===== config.mk =====
export PLATFORM = ihp-sg13g2
export DESIGN_NAME = wb_arbiter_flat
export DESIGN_NICKNAME = d
export VERILOG_FILES = /design/src/rtl/wb_arbiter_pkg.sv /design/src/rtl/wb_arbiter_if.sv /design/src/rtl/wb_scoreboard.sv /design/src/rtl/wb_arbiter.sv /design/src/flat_wrapper.sv
export SDC_FILE = /design/constraint.sdc
export NUM_CORES = 1
export LEC_CHECK = 0
export BUFFER_PORTS_ARGS = -buffer_cell sg13g2_buf_1
export CORE_MARGIN = 20
export CORE_UTILIZATION = 54
export CTS_BUF_LIST = sg13g2_buf_2
export DETAILED_ROUTE_END_ITERATION = 16
export MAX_ROUTING_LAYER = Metal4
export PLACE_DENSITY = 0.83
export SKIP_LAST_GASP = 1
export SLEW_MARGIN = 10
export SYNTH_ARGS = -nofsm -noshare
export SYNTH_HDL_FRONTEND = slang
export SYNTH_SLANG_ARGS = --single-unit

===== constraint.sdc =====
create_clock -name clk -period 1.3 [get_ports clk]
set_clock_uncertainty 0.05 [all_clocks]
set_input_delay 0 -clock clk [delete_from_list [all_inputs] [get_ports clk]]
set_output_delay 0 -clock clk [all_outputs]
set_load 0.02 [all_outputs]

===== src/rtl/wb_arbiter_pkg.sv =====
// Shared definitions for the writeback arbiter and its scoreboard.
package wb_arbiter_pkg;

  localparam int unsigned NUM_REGS  = 32;
  localparam int unsigned REGADDR_W = 5;
  localparam logic [REGADDR_W-1:0] REG_ZERO = 5'd0;

  typedef enum logic [1:0] {
    SRC_NONE,
    SRC_ALU,
    SRC_MEM
  } src_sel_e;

  // One-hot register mask; x0 never appears because it is not trackable.
  function automatic logic [NUM_REGS-1:0] reg_onehot(input logic [REGADDR_W-1:0] r);
    logic [NUM_REGS-1:0] m;
    m    = '0;
    m[r] = 1'b1;
    m[0] = 1'b0;
    return m;
  endfunction

endpackage


===== src/rtl/wb_arbiter_if.sv =====
// Producer handshakes, decode lookup and register-file write port of the writeback stage.
interface wb_arbiter_if #(
  parameter int unsigned DATAWIDTH = 32
) ();
  import wb_arbiter_pkg::*;

  logic                 issue_valid;
  logic [REGADDR_W-1:0] issue_reg;

  logic                 alu_valid;
  logic [REGADDR_W-1:0] alu_reg;
  logic [DATAWIDTH-1:0] alu_data;
  logic                 alu_ready;

  logic                 mem_valid;
  logic [REGADDR_W-1:0] mem_reg;
  logic [DATAWIDTH-1:0] mem_data;
  logic                 mem_ready;

  logic [REGADDR_W-1:0] readReg1;
  logic [REGADDR_W-1:0] readReg2;

  logic                 write;
  logic [REGADDR_W-1:0] writeReg;
  logic [DATAWIDTH-1:0] writeData;
  logic                 hazard;

  modport master (
    output issue_valid, issue_reg,
    output alu_valid, alu_reg, alu_data,
    output mem_valid, mem_reg, mem_data,
    output readReg1, readReg2,
    input  alu_ready, mem_ready,
    input  write, writeReg, writeData, hazard
  );

  modport slave (
    input  issue_valid, issue_reg,
    input  alu_valid, alu_reg, alu_data,
    input  mem_valid, mem_reg, mem_data,
    input  readReg1, readReg2,
    output alu_ready, mem_ready,
    output write, writeReg, writeData, hazard
  );

endinterface


===== src/rtl/wb_scoreboard.sv =====
// Pending-write scoreboard for x1..x31 with same-cycle register-file bypass masking.
module wb_scoreboard
  import wb_arbiter_pkg::*;
(
  input  logic                 clk,
  input  logic                 rst,
  input  logic                 set_valid,
  input  logic [REGADDR_W-1:0] set_reg,
  input  logic                 clr_valid,
  input  logic [REGADDR_W-1:0] clr_reg,
  input  logic [REGADDR_W-1:0] rd_reg_a,
  input  logic [REGADDR_W-1:0] rd_reg_b,
  output logic                 hazard
);

  logic [NUM_REGS-1:1] busy_q;
  logic [NUM_REGS-1:0] busy_full;
  logic [NUM_REGS-1:0] set_mask;
  logic [NUM_REGS-1:0] clr_mask;
  logic [NUM_REGS-1:0] busy_d;
  logic                hit_a;
  logic                hit_b;

  assign busy_full = {busy_q, 1'b0};

  always_comb begin
    set_mask = '0;
    clr_mask = '0;
    if (set_valid) begin
      set_mask = reg_onehot(set_reg);
    end
    if (clr_valid) begin
      clr_mask = reg_onehot(clr_reg);
    end
    // Set is applied after clear so a same-edge reissue keeps the register busy.
    busy_d = (busy_full & ~clr_mask) | set_mask;
  end

  always_ff @(posedge clk) begin
    if (rst) begin
      busy_q <= '0;
    end else begin
      busy_q <= busy_d[NUM_REGS-1:1];
    end
  end

  // The register file forwards the write in flight, so that register is not a hazard.
  always_comb begin
    hit_a  = busy_full[rd_reg_a] && !(clr_valid && (clr_reg == rd_reg_a));
    hit_b  = busy_full[rd_reg_b] && !(clr_valid && (clr_reg == rd_reg_b));
    hazard = hit_a || hit_b;
  end

endmodule


===== src/rtl/wb_arbiter.sv =====
// Writeback arbiter: grants ALU or load results one per cycle with ALU starvation guard,
// registers the register-file write and tracks pending destinations for decode stalls.
module wb_arbiter
  import wb_arbiter_pkg::*;
#(
  parameter int unsigned DATAWIDTH    = 32,
  parameter int unsigned STARVE_LIMIT = 4
) (
  input logic         clk,
  input logic         rst,
  wb_arbiter_if.slave bus
);

  localparam logic [3:0] StarveMax = 4'(STARVE_LIMIT);

  src_sel_e             grant;
  logic [3:0]           starve_q;
  logic [3:0]           starve_d;

  logic                 write_q;
  logic                 write_d;
  logic [REGADDR_W-1:0] write_reg_q;
  logic [REGADDR_W-1:0] write_reg_d;
  logic [DATAWIDTH-1:0] write_data_q;
  logic [DATAWIDTH-1:0] write_data_d;
  logic                 hazard;

  // Loads normally win; a starved ALU gets one forced grant.
  always_comb begin
    grant = SRC_NONE;
    if (!rst) begin
      if (bus.alu_valid && bus.mem_valid) begin
        grant = (starve_q == StarveMax) ? SRC_ALU : SRC_MEM;
      end else if (bus.alu_valid) begin
        grant = SRC_ALU;
      end else if (bus.mem_valid) begin
        grant = SRC_MEM;
      end
    end
  end

  assign bus.alu_ready = (grant == SRC_ALU);
  assign bus.mem_ready = (grant == SRC_MEM);

  always_comb begin
    starve_d = '0;
    if (bus.alu_valid && (grant != SRC_ALU)) begin
      starve_d = (starve_q == StarveMax) ? starve_q : starve_q + 4'd1;
    end
  end

  always_comb begin
    write_d      = 1'b0;
    write_reg_d  = write_reg_q;
    write_data_d = write_data_q;
    unique case (grant)
      SRC_ALU: begin
        write_d      = (bus.alu_reg != REG_ZERO);
        write_reg_d  = bus.alu_reg;
        write_data_d = bus.alu_data;
      end
      SRC_MEM: begin
        write_d      = (bus.mem_reg != REG_ZERO);
        write_reg_d  = bus.mem_reg;
        write_data_d = bus.mem_data;
      end
      default: ;
    endcase
  end

  always_ff @(posedge clk) begin
    if (rst) begin
      starve_q     <= '0;
      write_q      <= 1'b0;
      write_reg_q  <= REG_ZERO;
      write_data_q <= '0;
    end else begin
      starve_q     <= starve_d;
      write_q      <= write_d;
      write_reg_q  <= write_reg_d;
      write_data_q <= write_data_d;
    end
  end

  assign bus.write     = write_q;
  assign bus.writeReg  = write_reg_q;
  assign bus.writeData = write_data_q;

  wb_scoreboard u_scoreboard (
    .clk       (clk),
    .rst       (rst),
    .set_valid (bus.issue_valid),
    .set_reg   (bus.issue_reg),
    .clr_valid (write_q),
    .clr_reg   (write_reg_q),
    .rd_reg_a  (bus.readReg1),
    .rd_reg_b  (bus.readReg2),
    .hazard    (hazard)
  );

  assign bus.hazard = hazard;

endmodule


===== src/flat_wrapper.sv =====
// flat-port wrapper written by rule: the top's interface ports become plain ports
module wb_arbiter_flat import wb_arbiter_pkg::*;
#(
  parameter int unsigned DATAWIDTH    = 32,
  parameter int unsigned STARVE_LIMIT = 4
)
  (clk, rst, bus_issue_valid, bus_issue_reg, bus_alu_valid, bus_alu_reg, bus_alu_data, bus_mem_valid, bus_mem_reg, bus_mem_data, bus_readReg1, bus_readReg2, bus_alu_ready, bus_mem_ready, bus_write, bus_writeReg, bus_writeData, bus_hazard);
  wb_arbiter_if #(.DATAWIDTH(DATAWIDTH)) bus_i ();
  input logic clk;
  input logic rst;
  input wire logic [$bits(bus_i.issue_valid)-1:0] bus_issue_valid;
  input wire logic [$bits(bus_i.issue_reg)-1:0] bus_issue_reg;
  input wire logic [$bits(bus_i.alu_valid)-1:0] bus_alu_valid;
  input wire logic [$bits(bus_i.alu_reg)-1:0] bus_alu_reg;
  input wire logic [$bits(bus_i.alu_data)-1:0] bus_alu_data;
  input wire logic [$bits(bus_i.mem_valid)-1:0] bus_mem_valid;
  input wire logic [$bits(bus_i.mem_reg)-1:0] bus_mem_reg;
  input wire logic [$bits(bus_i.mem_data)-1:0] bus_mem_data;
  input wire logic [$bits(bus_i.readReg1)-1:0] bus_readReg1;
  input wire logic [$bits(bus_i.readReg2)-1:0] bus_readReg2;
  output wire logic [$bits(bus_i.alu_ready)-1:0] bus_alu_ready;
  output wire logic [$bits(bus_i.mem_ready)-1:0] bus_mem_ready;
  output wire logic [$bits(bus_i.write)-1:0] bus_write;
  output wire logic [$bits(bus_i.writeReg)-1:0] bus_writeReg;
  output wire logic [$bits(bus_i.writeData)-1:0] bus_writeData;
  output wire logic [$bits(bus_i.hazard)-1:0] bus_hazard;
  assign bus_i.issue_valid = bus_issue_valid;
  assign bus_i.issue_reg = bus_issue_reg;
  assign bus_i.alu_valid = bus_alu_valid;
  assign bus_i.alu_reg = bus_alu_reg;
  assign bus_i.alu_data = bus_alu_data;
  assign bus_i.mem_valid = bus_mem_valid;
  assign bus_i.mem_reg = bus_mem_reg;
  assign bus_i.mem_data = bus_mem_data;
  assign bus_i.readReg1 = bus_readReg1;
  assign bus_i.readReg2 = bus_readReg2;
  assign bus_alu_ready = bus_i.alu_ready;
  assign bus_mem_ready = bus_i.mem_ready;
  assign bus_write = bus_i.write;
  assign bus_writeReg = bus_i.writeReg;
  assign bus_writeData = bus_i.writeData;
  assign bus_hazard = bus_i.hazard;
  wb_arbiter #(.DATAWIDTH(DATAWIDTH), .STARVE_LIMIT(STARVE_LIMIT)) u_core (.clk(clk), .rst(rst), .bus(bus_i));
endmodule

==> results.cfg, run 1 <==
[timing]
setup_violations = 5
rsz0062_at_grt = true
fin_ws_ns = -0.0212
fin_crit_sh_pct = 102
fin_crit_ns = 1.32
hold_viol_final = 0
fmax_mhz = 757
maxSlewViolCount = 0
drv_fanout = 1
tightest_slew_ns = 0.380
relSlewSlack_pct = 84.9

[synth]
muxShareOfSynthArea_pct = 9.56
synth-seq-cells = 73
synth_comb_area_leader = compound AO/OA/AOI/OAI gates
synth_simple_gate_area_share_pct = 14.5
synth_area_per_cell_um2 = 17.8
ys_warn_count = 1
synth_compound_area_share_pct = 17.9
netlist_instances = 424
syn_area_um2 = 7530
synth_xor_area_share_pct = 2.51
synth_cell_type_count = 33
yosysSeqAreaShare_pct = 47.5

[worst_setup_path]
arrival_ns = 1.27
crit_fanout = 8
startpoint = u_core.starve_q[2]
reg2reg_to = u_core.bus.writeReg[2]
reg2reg_depth = 7
critical_path_buf_inv_count = 3
rrSetupSlack_ns = -0.01
endpoint_kind = output pin
crit_family = simple AND/OR/NAND/NOR gates
timing.rr.start = u_core.starve_q[2]
worstPathRequired_ns = 1.25
crit_chain = nor2b_2 -> nand3_1 -> and3_2 -> buf_2 -> buf_4 -> buf_2
crit_path_start_kind = flip-flop
criticalPathCategory = flip-flop to output pin
max_stage_delay_ns = 0.23
cpMostUsedCell = buf_2
cpMaxStageDelayCell = dfrbpq_2

[global_routing]
grt_pass1_vias = 4764
grt_pass1_wl_um = 36000
grt_usage_pct = 18.5
grt_max_degree = 17
globalRoute.totalOverflow = 0
antenna_found_initial = 0

[route]
drt_iter0_markers = 592
wl_per_cell_um = 33.7
wirelength_um = 25400
dr.pass1.iters = 4
via_per_inst = 6.57
ant_nets = 0
drc = 0
dr_total_vias = 4946

[pwr]
power_per_cell_area_nw_per_um2 = 449
power.leakage_uw = 0.259
vdd_ir_drop_max_uv = 4730

[floorplan]
rows = 30
die_area_um2 = 25000
ios = 135
fp.dieW_um = 158
tap_cells = 0
coreArea_um2 = 13300
fp.dieH_um = 158
initial_utilization_pct = 56.5

[placement]
dpl_cell_area_um2 = 8780
dpl.cell_count = 632
hpwl_um = 14300
io_buffers = 134
gp_congestion = 0.781

[final_layout]
final_design_area_no_fill_um2 = 10500
drive_gt1_share_pct = 6.24
final_nets = 842
final_common_cell = buf_1
fin_cells = 753
area_growth_pct = 39.8
layout_common_cells = 174 x buf_1, 86 x dlygate4sd3_1, 73 x tiehi, 71 x nand2_1, 65 x a21oi_1
utilization_pct = 79.0
diodes = 0

[clocking]
clock-sinks = 73
clk_latency_ns = 0.35
ctsHtreeMaxLevel = 4
cts_made_buffers = 17
tritoncts = done
cts_buffer_depth = 2
clkSlewWorstSetupHoldPaths_ns = 0.08
root_buffer = buf_2

[flow_run]
drv_cap = 0

[hold_path]
holdPathEnd = u_core.starve_q[0]
min_path_type = input port to flip-flop
holdCritStartpoint = bus_mem_valid
hold-path-cell-count = 5

[outcome]
status = finished, violations left
violations = fanout limit, setup timing
==> worst max-delay path by stage <==
stage / cells after the start / slack (ns) / to
floorplan: 8 / 0.28 / u_core.bus.writeData[14]
global placement: 7 / 0.22 / u_core.bus.writeData[14]
detailed placement: 7 / -0.17 / u_core.bus.writeData[14]
CTS: 7 / -0.01 / bus_hazard
global route: 6 / -0.10 / bus_mem_ready
finish: 6 / -0.02 / bus_mem_ready
==> tightest hold or removal path, stage by stage <==
cell and delay [ns]:
buf_1 0.09, inv_1 0.06, a21o_1 0.09, nand2b_1 0.14, nor2_1 0.06
==> power by group <==
part / switching, uW / internal [uW] / total (uW)
combinational: 377 / 356 / 734
clock: 566 / 271 / 837
sequential: 49.8 / 3110 / 3160
total: 993 / 3740 / 4730
==> stage by stage <==
step	total power [uW]	setup TNS [ns]	setup WS, ns	hold WS, ns
floorplan	3550	0	0.278	0.0558
global placement	3680	0	0.225	0.118
detailed placement	3700	-1.16	-0.173	0.119
CTS	4600	-0.0105	-0.0105	0.0159
global route	4830	-0.830	-0.102	0.0437
finish	4730	-0.0487	-0.0212	0.0744
==> routing by layer <==
metal / wire length [um] / share of wire [%] / global-route usage (%) / vias to the layer above
Metal5: 0 / 0 / - / -
Metal4: 3460 / 14 / 2.24 / 0
Metal3: 9990 / 39 / 18.3 / 458
Metal2: 11900 / 47 / 35.0 / 2312
Metal1: - / - / - / 2176
==> cell usage after synthesis <==
library cell / n / area [um2]
inv_1: 9 / 49.0
o21ai_1: 31 / 281
nand2_2: 1 / 10.9
a21o_1: 1 / 12.7
buf_2: 9 / 81.6
mux2_1: 4 / 72.6
dfrbpq_1: 73 / 3580
xnor2_1: 3 / 43.5
xor2_1: 10 / 145
nor4_1: 2 / 21.8
nor3_1: 5 / 45.4
buf_16: 2 / 90.7
and3_1: 3 / 38.1
and2_1: 3 / 27.2
buf_8: 8 / 189
nor2b_1: 2 / 18.1
nand2b_1: 9 / 81.6
nor2_2: 1 / 10.9
nor2_1: 14 / 102
and2_2: 1 / 10.9
nand3_1: 7 / 63.5
a21oi_1: 66 / 599
nand3b_1: 4 / 50.8
or4_1: 2 / 29.0
tiehi: 1 / 7.26
nand4_1: 2 / 21.8
nor2b_2: 1 / 12.7
nor3_2: 2 / 32.7
buf_1: 10 / 72.6
buf_4: 8 / 116
nand2_1: 71 / 515
mux4_1: 17 / 648
a22oi_1: 42 / 456
==> sequential cells by signal (all words and copies together) (netlist names) <==
signal	count
u_core.starve_q	4
u_core.bus.writeReg	5
u_core.bus.write	1
u_core.bus.writeData	32
u_core.u_scoreboard.busy_q	31
==> cell type report <==
| type | instances | area [um2] |
|---|---|---|
| clock buffer | 17 | 154 |
| clock inverter | 7 | 38.1 |
| fill | 486 | 2810 |
| inverter | 9 | 49.0 |
| multi-input combinational | 304 | 3380 |
| sequential | 73 | 3590 |
| tie | 73 | 530 |
| timing repair buffer | 270 | 2780 |
==> cell families after synthesis <==
group | count (synthesis)
XOR/XNOR | 13
other | 1
buffers and inverters | 46
AO/OA/AOI/OAI | 140
flip-flops | 73
AND/OR/NAND/NOR | 130
multiplexers | 21
==> what timing repair did <==
action,CTS,global route
setup buffers,1,11
cloned,0,0
endpoints found under the setup margin,3,19
hold buffers,87,0
gates resized for setup,5,18
hold endpoints to repair,71,0
pin swaps,0,4
Power figures use the tool's default switching activity.
==> run 2, diff against run 1 <==
Settings changed: CORE_MARGIN 20 to default, RECOVER_POWER from default to 50, REMOVE_ABC_BUFFERS from default to 1.
==> results.cfg, run 2 (synthesis gave the netlist of run 1 again) <==
[final_layout]
drive_gt1_share_pct = 6.94
area_growth_pct = 43.5
diodes = 0
largest_reg_flops = 32
final_common_cell = buf_1
final_nets = 853
utilization_pct = 81.1
n_fill_cell = 435
layout_common_cells = 179 x buf_1, 86 x dlygate4sd3_1, 73 x tiehi, 71 x nand2_1, 67 x dfrbpq_1

[hold_path]
holdCritStartpoint = bus_mem_data[2]
min_path_type = input port to flip-flop
hold-path-cell-count = 4
holdPathEnd = u_core.bus.writeData[2]

[clocking]
clkSlewWorstSetupHoldPaths_ns = 0.08
root_buffer = buf_2
clk_latency_ns = 0.33
tritoncts = done
cts_buffer_depth = 2
clock-sinks = 73
cts_made_buffers = 17
ctsHtreeMaxLevel = 4

[worst_setup_path]
crit_family = buffers and inverters
worstPathRequired_ns = 1.44
cpMaxStageDelayCell = o21ai_1
crit_fanout = 8
critical_path_buf_inv_count = 4
cpMostUsedCell = buf_1
endpoint_kind = flip-flop
reg2reg_to = u_core.bus.writeData[15]
max_stage_delay_ns = 0.46
arrival_ns = 1.54
rrSetupSlack_ns = -0.03
crit_path_start_kind = input port
criticalPathCategory = input port to flip-flop
crit_chain = dlygate4sd3_1 -> buf_1 -> o21ai_1 -> buf_8 -> buf_1 -> a22oi_1 -> a21oi_1
reg2reg_depth = 8
timing.rr.start = u_core.starve_q[0]

[route]
highest_layer = Metal4
via_per_inst = 6.74
drc = 0
wl_metal4_um = 3330
wl_per_cell_um = 34.8
ant_nets = 0
dr_total_vias = 5147
dr_wl_metal3_um = 11900
wl_metal2_um = 11300
wirelength_um = 26600
drt_iter0_markers = 566
dr.pass1.iters = 5

[placement]
gp_congestion = 0.782
io_buffers = 134
hpwl_um = 14300

[outcome]
status = finished, violations left
violations = fanout limit, setup timing

[floorplan]
rows = 30
fp.dieH_um = 153
ios = 135
tap_cells = 0
die_area_um2 = 23400
fp.dieW_um = 153
initial_utilization_pct = 56.5
coreArea_um2 = 13300

[timing]
fin_crit_ns = 1.39
tightest_slew_ns = 0.561
hold_ws_ns = 0.168
fin_crit_sh_pct = 107
fmax_mhz = 718
setup_violations = 17
fin_ws_ns = -0.0925
maxSlewViolCount = 0
relSlewSlack_pct = 77.6
rsz0062_at_grt = true
hold_viol_final = 0
drv_fanout = 1

[global_routing]
globalRoute.totalOverflow = 0
grt_pass1_wl_um = 36100
antenna_found_initial = 0
grt_max_degree = 17
grt_usage_pct = 19.1
grt_pass1_vias = 4806

[pwr]
power.leakage_uw = 0.256
power_per_cell_area_nw_per_um2 = 442
vdd_ir_drop_max_uv = 5100

[flow_run]
drv_cap = 0
==> run 2: cell count changes in the layout (fill, tap and decap cells not counted) <==
cell	previous run	this run
dfrbpq_1	64	67
buf_8	1	9
buf_2	24	22
buf_4	2	0
a21oi_2	1	5
nor2_2	2	1
buf_16	0	2
buf_1	174	179
dfrbpq_2	9	6
a21oi_1	65	61
nor2_1	13	14
==> run 2: repair_timing <==
action | CTS | global route
setup buffers | 1 | 14
cloned | 0 | 0
endpoints found under the setup margin | 3 | 14
hold endpoints to repair | 71 | 0
hold buffers | 86 | 0
pin swaps | 0 | 9
gates resized for setup | 9 | 21
==> run 2: per-stage QoR <==
step	area, um2	instances	setup WS (ns)	total power (uW)	TNS, ns
6_report	10800	764	-0.0925	4780	-0.491
5_1_grt	10800	764	-0.0953	4900	-0.425
4_1_cts	10500	750	-0.0163	4610	-0.0163
3_5_place_dp	8900	639	0.0466	3720	0
3_3_place_gp	8900	639	0.191	3700	0
2_1_floorplan	7510	459	-0.0274	3460	-1.01
==> run 2: where the power goes <==
group | total, uW | internal, uW | switching (uW)
Combinational | 789 | 388 | 401
Clock | 825 | 271 | 554
Sequential | 3160 | 3110 | 53.7
==> run 2: final cells by class <==
type,instances,area (um2),area share (%)
inverters,9,49.0,0.453
clock inverters,7,38.1,0.352
multi-input cells,304,3400,31.5
flip-flops and latches,73,3590,33.2
tie cells,73,530,4.90
repair buffers,281,3050,28.2
clock buffers,17,154,1.43
==> run 2: worst max-delay path by stage <==
stage	startpoint	endpoint	slack (ns)	cells past startpoint
after floorplan	bus_alu_valid	u_core.bus.writeData[0]	-0.03	3
after global placement	u_core.starve_q[2]	u_core.bus.writeReg[0]	0.19	6
after detailed placement	u_core.starve_q[2]	u_core.bus.writeData[28]	0.05	6
after CTS	u_core.bus.writeReg[2]	bus_hazard	-0.02	6
after global routing	u_core.bus.writeReg[3]	bus_hazard	-0.1	7
final	bus_alu_valid	u_core.bus.writeReg[1]	-0.09	7
==> run 2: worst reg2reg max path: cells and delay by family (launching register included) <==
family	cells	stage delay (ns)
buffers and inverters	3	0.29
AND/OR/NAND/NOR	2	0.24
flip-flops	1	0.25
AO/OA/AOI/OAI	3	0.38
==> run 2: per-layer routing <==
layer | track usage, % | vias to the layer above
Metal1 | - | 2196
Metal2 | 35.1 | 2456
Metal3 | 21.2 | 495
Metal4 | 0.429 | 0
Metal5 | - | -
==> run 3, diff against run 2 <==
Settings changed: CORE_UTILIZATION 54 to 30, PLACE_DENSITY 0.83 to default.
==> results.cfg, run 3 (synthesis gave the netlist of run 1 again) <==
[floorplan]
fp.dieH_um = 193
coreArea_um2 = 24500
ios = 135
die_area_um2 = 37400
rows = 41
tap_cells = 0
initial_utilization_pct = 30.8
fp.dieW_um = 193

[clocking]
tritoncts = done
clock-sinks = 73
clk_latency_ns = 0.33
cts_made_buffers = 17
root_buffer = buf_2
cts_buffer_depth = 2
clkSlewWorstSetupHoldPaths_ns = 0.07
ctsHtreeMaxLevel = 4

[worst_setup_path]
path_depth = 6
reg2reg_depth = 6
criticalPathCategory = flip-flop to output pin
crit_path_start_kind = flip-flop
crit_family = compound AO/OA/AOI/OAI gates
rrSetupSlack_ns = 0.02
arrival_ns = 1.24
max_stage_delay_ns = 0.24
endpoint_kind = output pin
worstPathRequired_ns = 1.25
crit_chain = xor2_1 -> nor4_2 -> a21oi_1 -> a22oi_1 -> o21ai_1 -> buf_2
critical_path_buf_inv_count = 1
cpMaxStageDelayCell = dfrbpq_2
crit_fanout = 4

[hold_path]
hold-path-cell-count = 5
min_path_type = input port to flip-flop

[global_routing]
antenna_found_initial = 0
grt_usage_pct = 10.6
grt_max_degree = 17
globalRoute.totalOverflow = 0
grt_pass1_wl_um = 32400
grt_pass1_vias = 4588

[pwr]
p_switching_uw = 889
clkPwrFrac_pct = 16.7
pwr-share-comb_pct = 15.1
power.leakage_uw = 0.933
power_per_cell_area_nw_per_um2 = 439
vdd_ir_drop_max_uv = 3060
sw_frac_of_total_pct = 19.2
seq_power_share_pct = 68.2
power.internal_uw = 3740

[final_layout]
utilization_pct = 43.2
area_growth_pct = 40.2
final_design_area_no_fill_um2 = 10600
drive_gt1_share_pct = 5.93
final_nets = 848
largest_reg_flops = 32
diodes = 0
final_common_cell = buf_1
layout_common_cells = 179 x buf_1, 86 x dlygate4sd3_1, 73 x tiehi, 71 x nand2_1, 66 x a21oi_1

[route]
drc = 0
dr.pass1.iters = 5
drt_iter0_markers = 387
ant_nets = 0
dr_total_vias = 4399
wirelength_um = 21400
wl_per_cell_um = 28.2
via_per_inst = 5.80

[timing]
hold_viol_final = 0
rsz0062_at_grt = true
fin_crit_sh_pct = 99.3
fmax_mhz = 775
setup_tns_ns = 0
setup_violations = 0
relSlewSlack_pct = 83.4
maxSlewViolCount = 0
tightest_slew_ns = 0.417
hold_ws_ns = 0.0204
fin_crit_ns = 1.29
drv_fanout = 1

[outcome]
violations = fanout limit
status = finished, violations left

[placement]
hpwl_um = 14600
io_buffers = 134
gp_congestion = 0.775
dpl_cell_area_um2 = 8840

[flow_run]
drv_cap = 0
run 3: cell types whose count changed in the layout (fill, tap and decap cells not counted), moves of 3 or more:
| cell | delta |
|---|---|
| buf_2 | +3 |
| buf_8 | -8 |
| a21oi_1 | +5 |
| dfrbpq_2 | +4 |
| dfrbpq_1 | -4 |
| a21oi_2 | -5 |
run 3: worst min-delay path, cell delays in order:
cell,delay [ns]
buf_1,0.07
and3_1,0.10
buf_4,0.10
nand2_1,0.04
a21oi_1,0.05
run 3: area by class of cell:
type | count | area (um2)
clock buffer | 17 | 154
clock inverter | 7 | 38.1
fill | 1458 | 13900
inverter | 9 | 49.0
multi-input combinational | 304 | 3370
sequential | 73 | 3590
tie | 73 | 530
timing repair buffer | 276 | 2830
run 3: stage by stage:
step / total power [uW] / instances / setup slack [ns]
2_1_floorplan: 3460 / 459 / -0.0274
3_3_place_gp: 3700 / 639 / 0.145
3_5_place_dp: 3710 / 639 / 0.0925
4_1_cts: 4620 / 750 / -0.00461
5_1_grt: 4800 / 759 / -0.0892
6_report: 4630 / 759 / 0.00954
run 3: per-layer routing:
layer   wire length (um)  GRT usage (%)  vias up
Metal1                 -              -     2183
Metal2              9580           17.3     2036
Metal3             10600           13.4      180
Metal4              1190          0.523        0
Metal5                 0              -        -
run 3: what timing repair did:
action                                  CTS  global route
setup buffers                             2             9
hold buffers                             86             0
endpoints found under the setup margin    2             6
hold endpoints to repair                 70             0
gates resized for setup                  10            10
run 3: path summary, 6_finish.rpt:
| kind | startpoint | endpoint |
|---|---|---|
| setup reg to reg | u_core.starve_q[2] | u_core.bus.writeData[17] |
| setup / recovery | u_core.bus.writeReg[4] | bus_hazard |
| hold / removal | bus_mem_valid | u_core.bus.writeData[15] |
| hold reg to reg | u_core.starve_q[0] | u_core.starve_q[0] |
run 3: power groups by stage:
stage | Combinational [uW] | Sequential, uW | Clock (uW)
finish | 698 | 3160 | 776
global route | 750 | 3160 | 890
CTS | 661 | 3160 | 799
detailed placement | 497 | 3210 | 0
global placement | 495 | 3210 | 0
floorplan | 219 | 3240 | 0
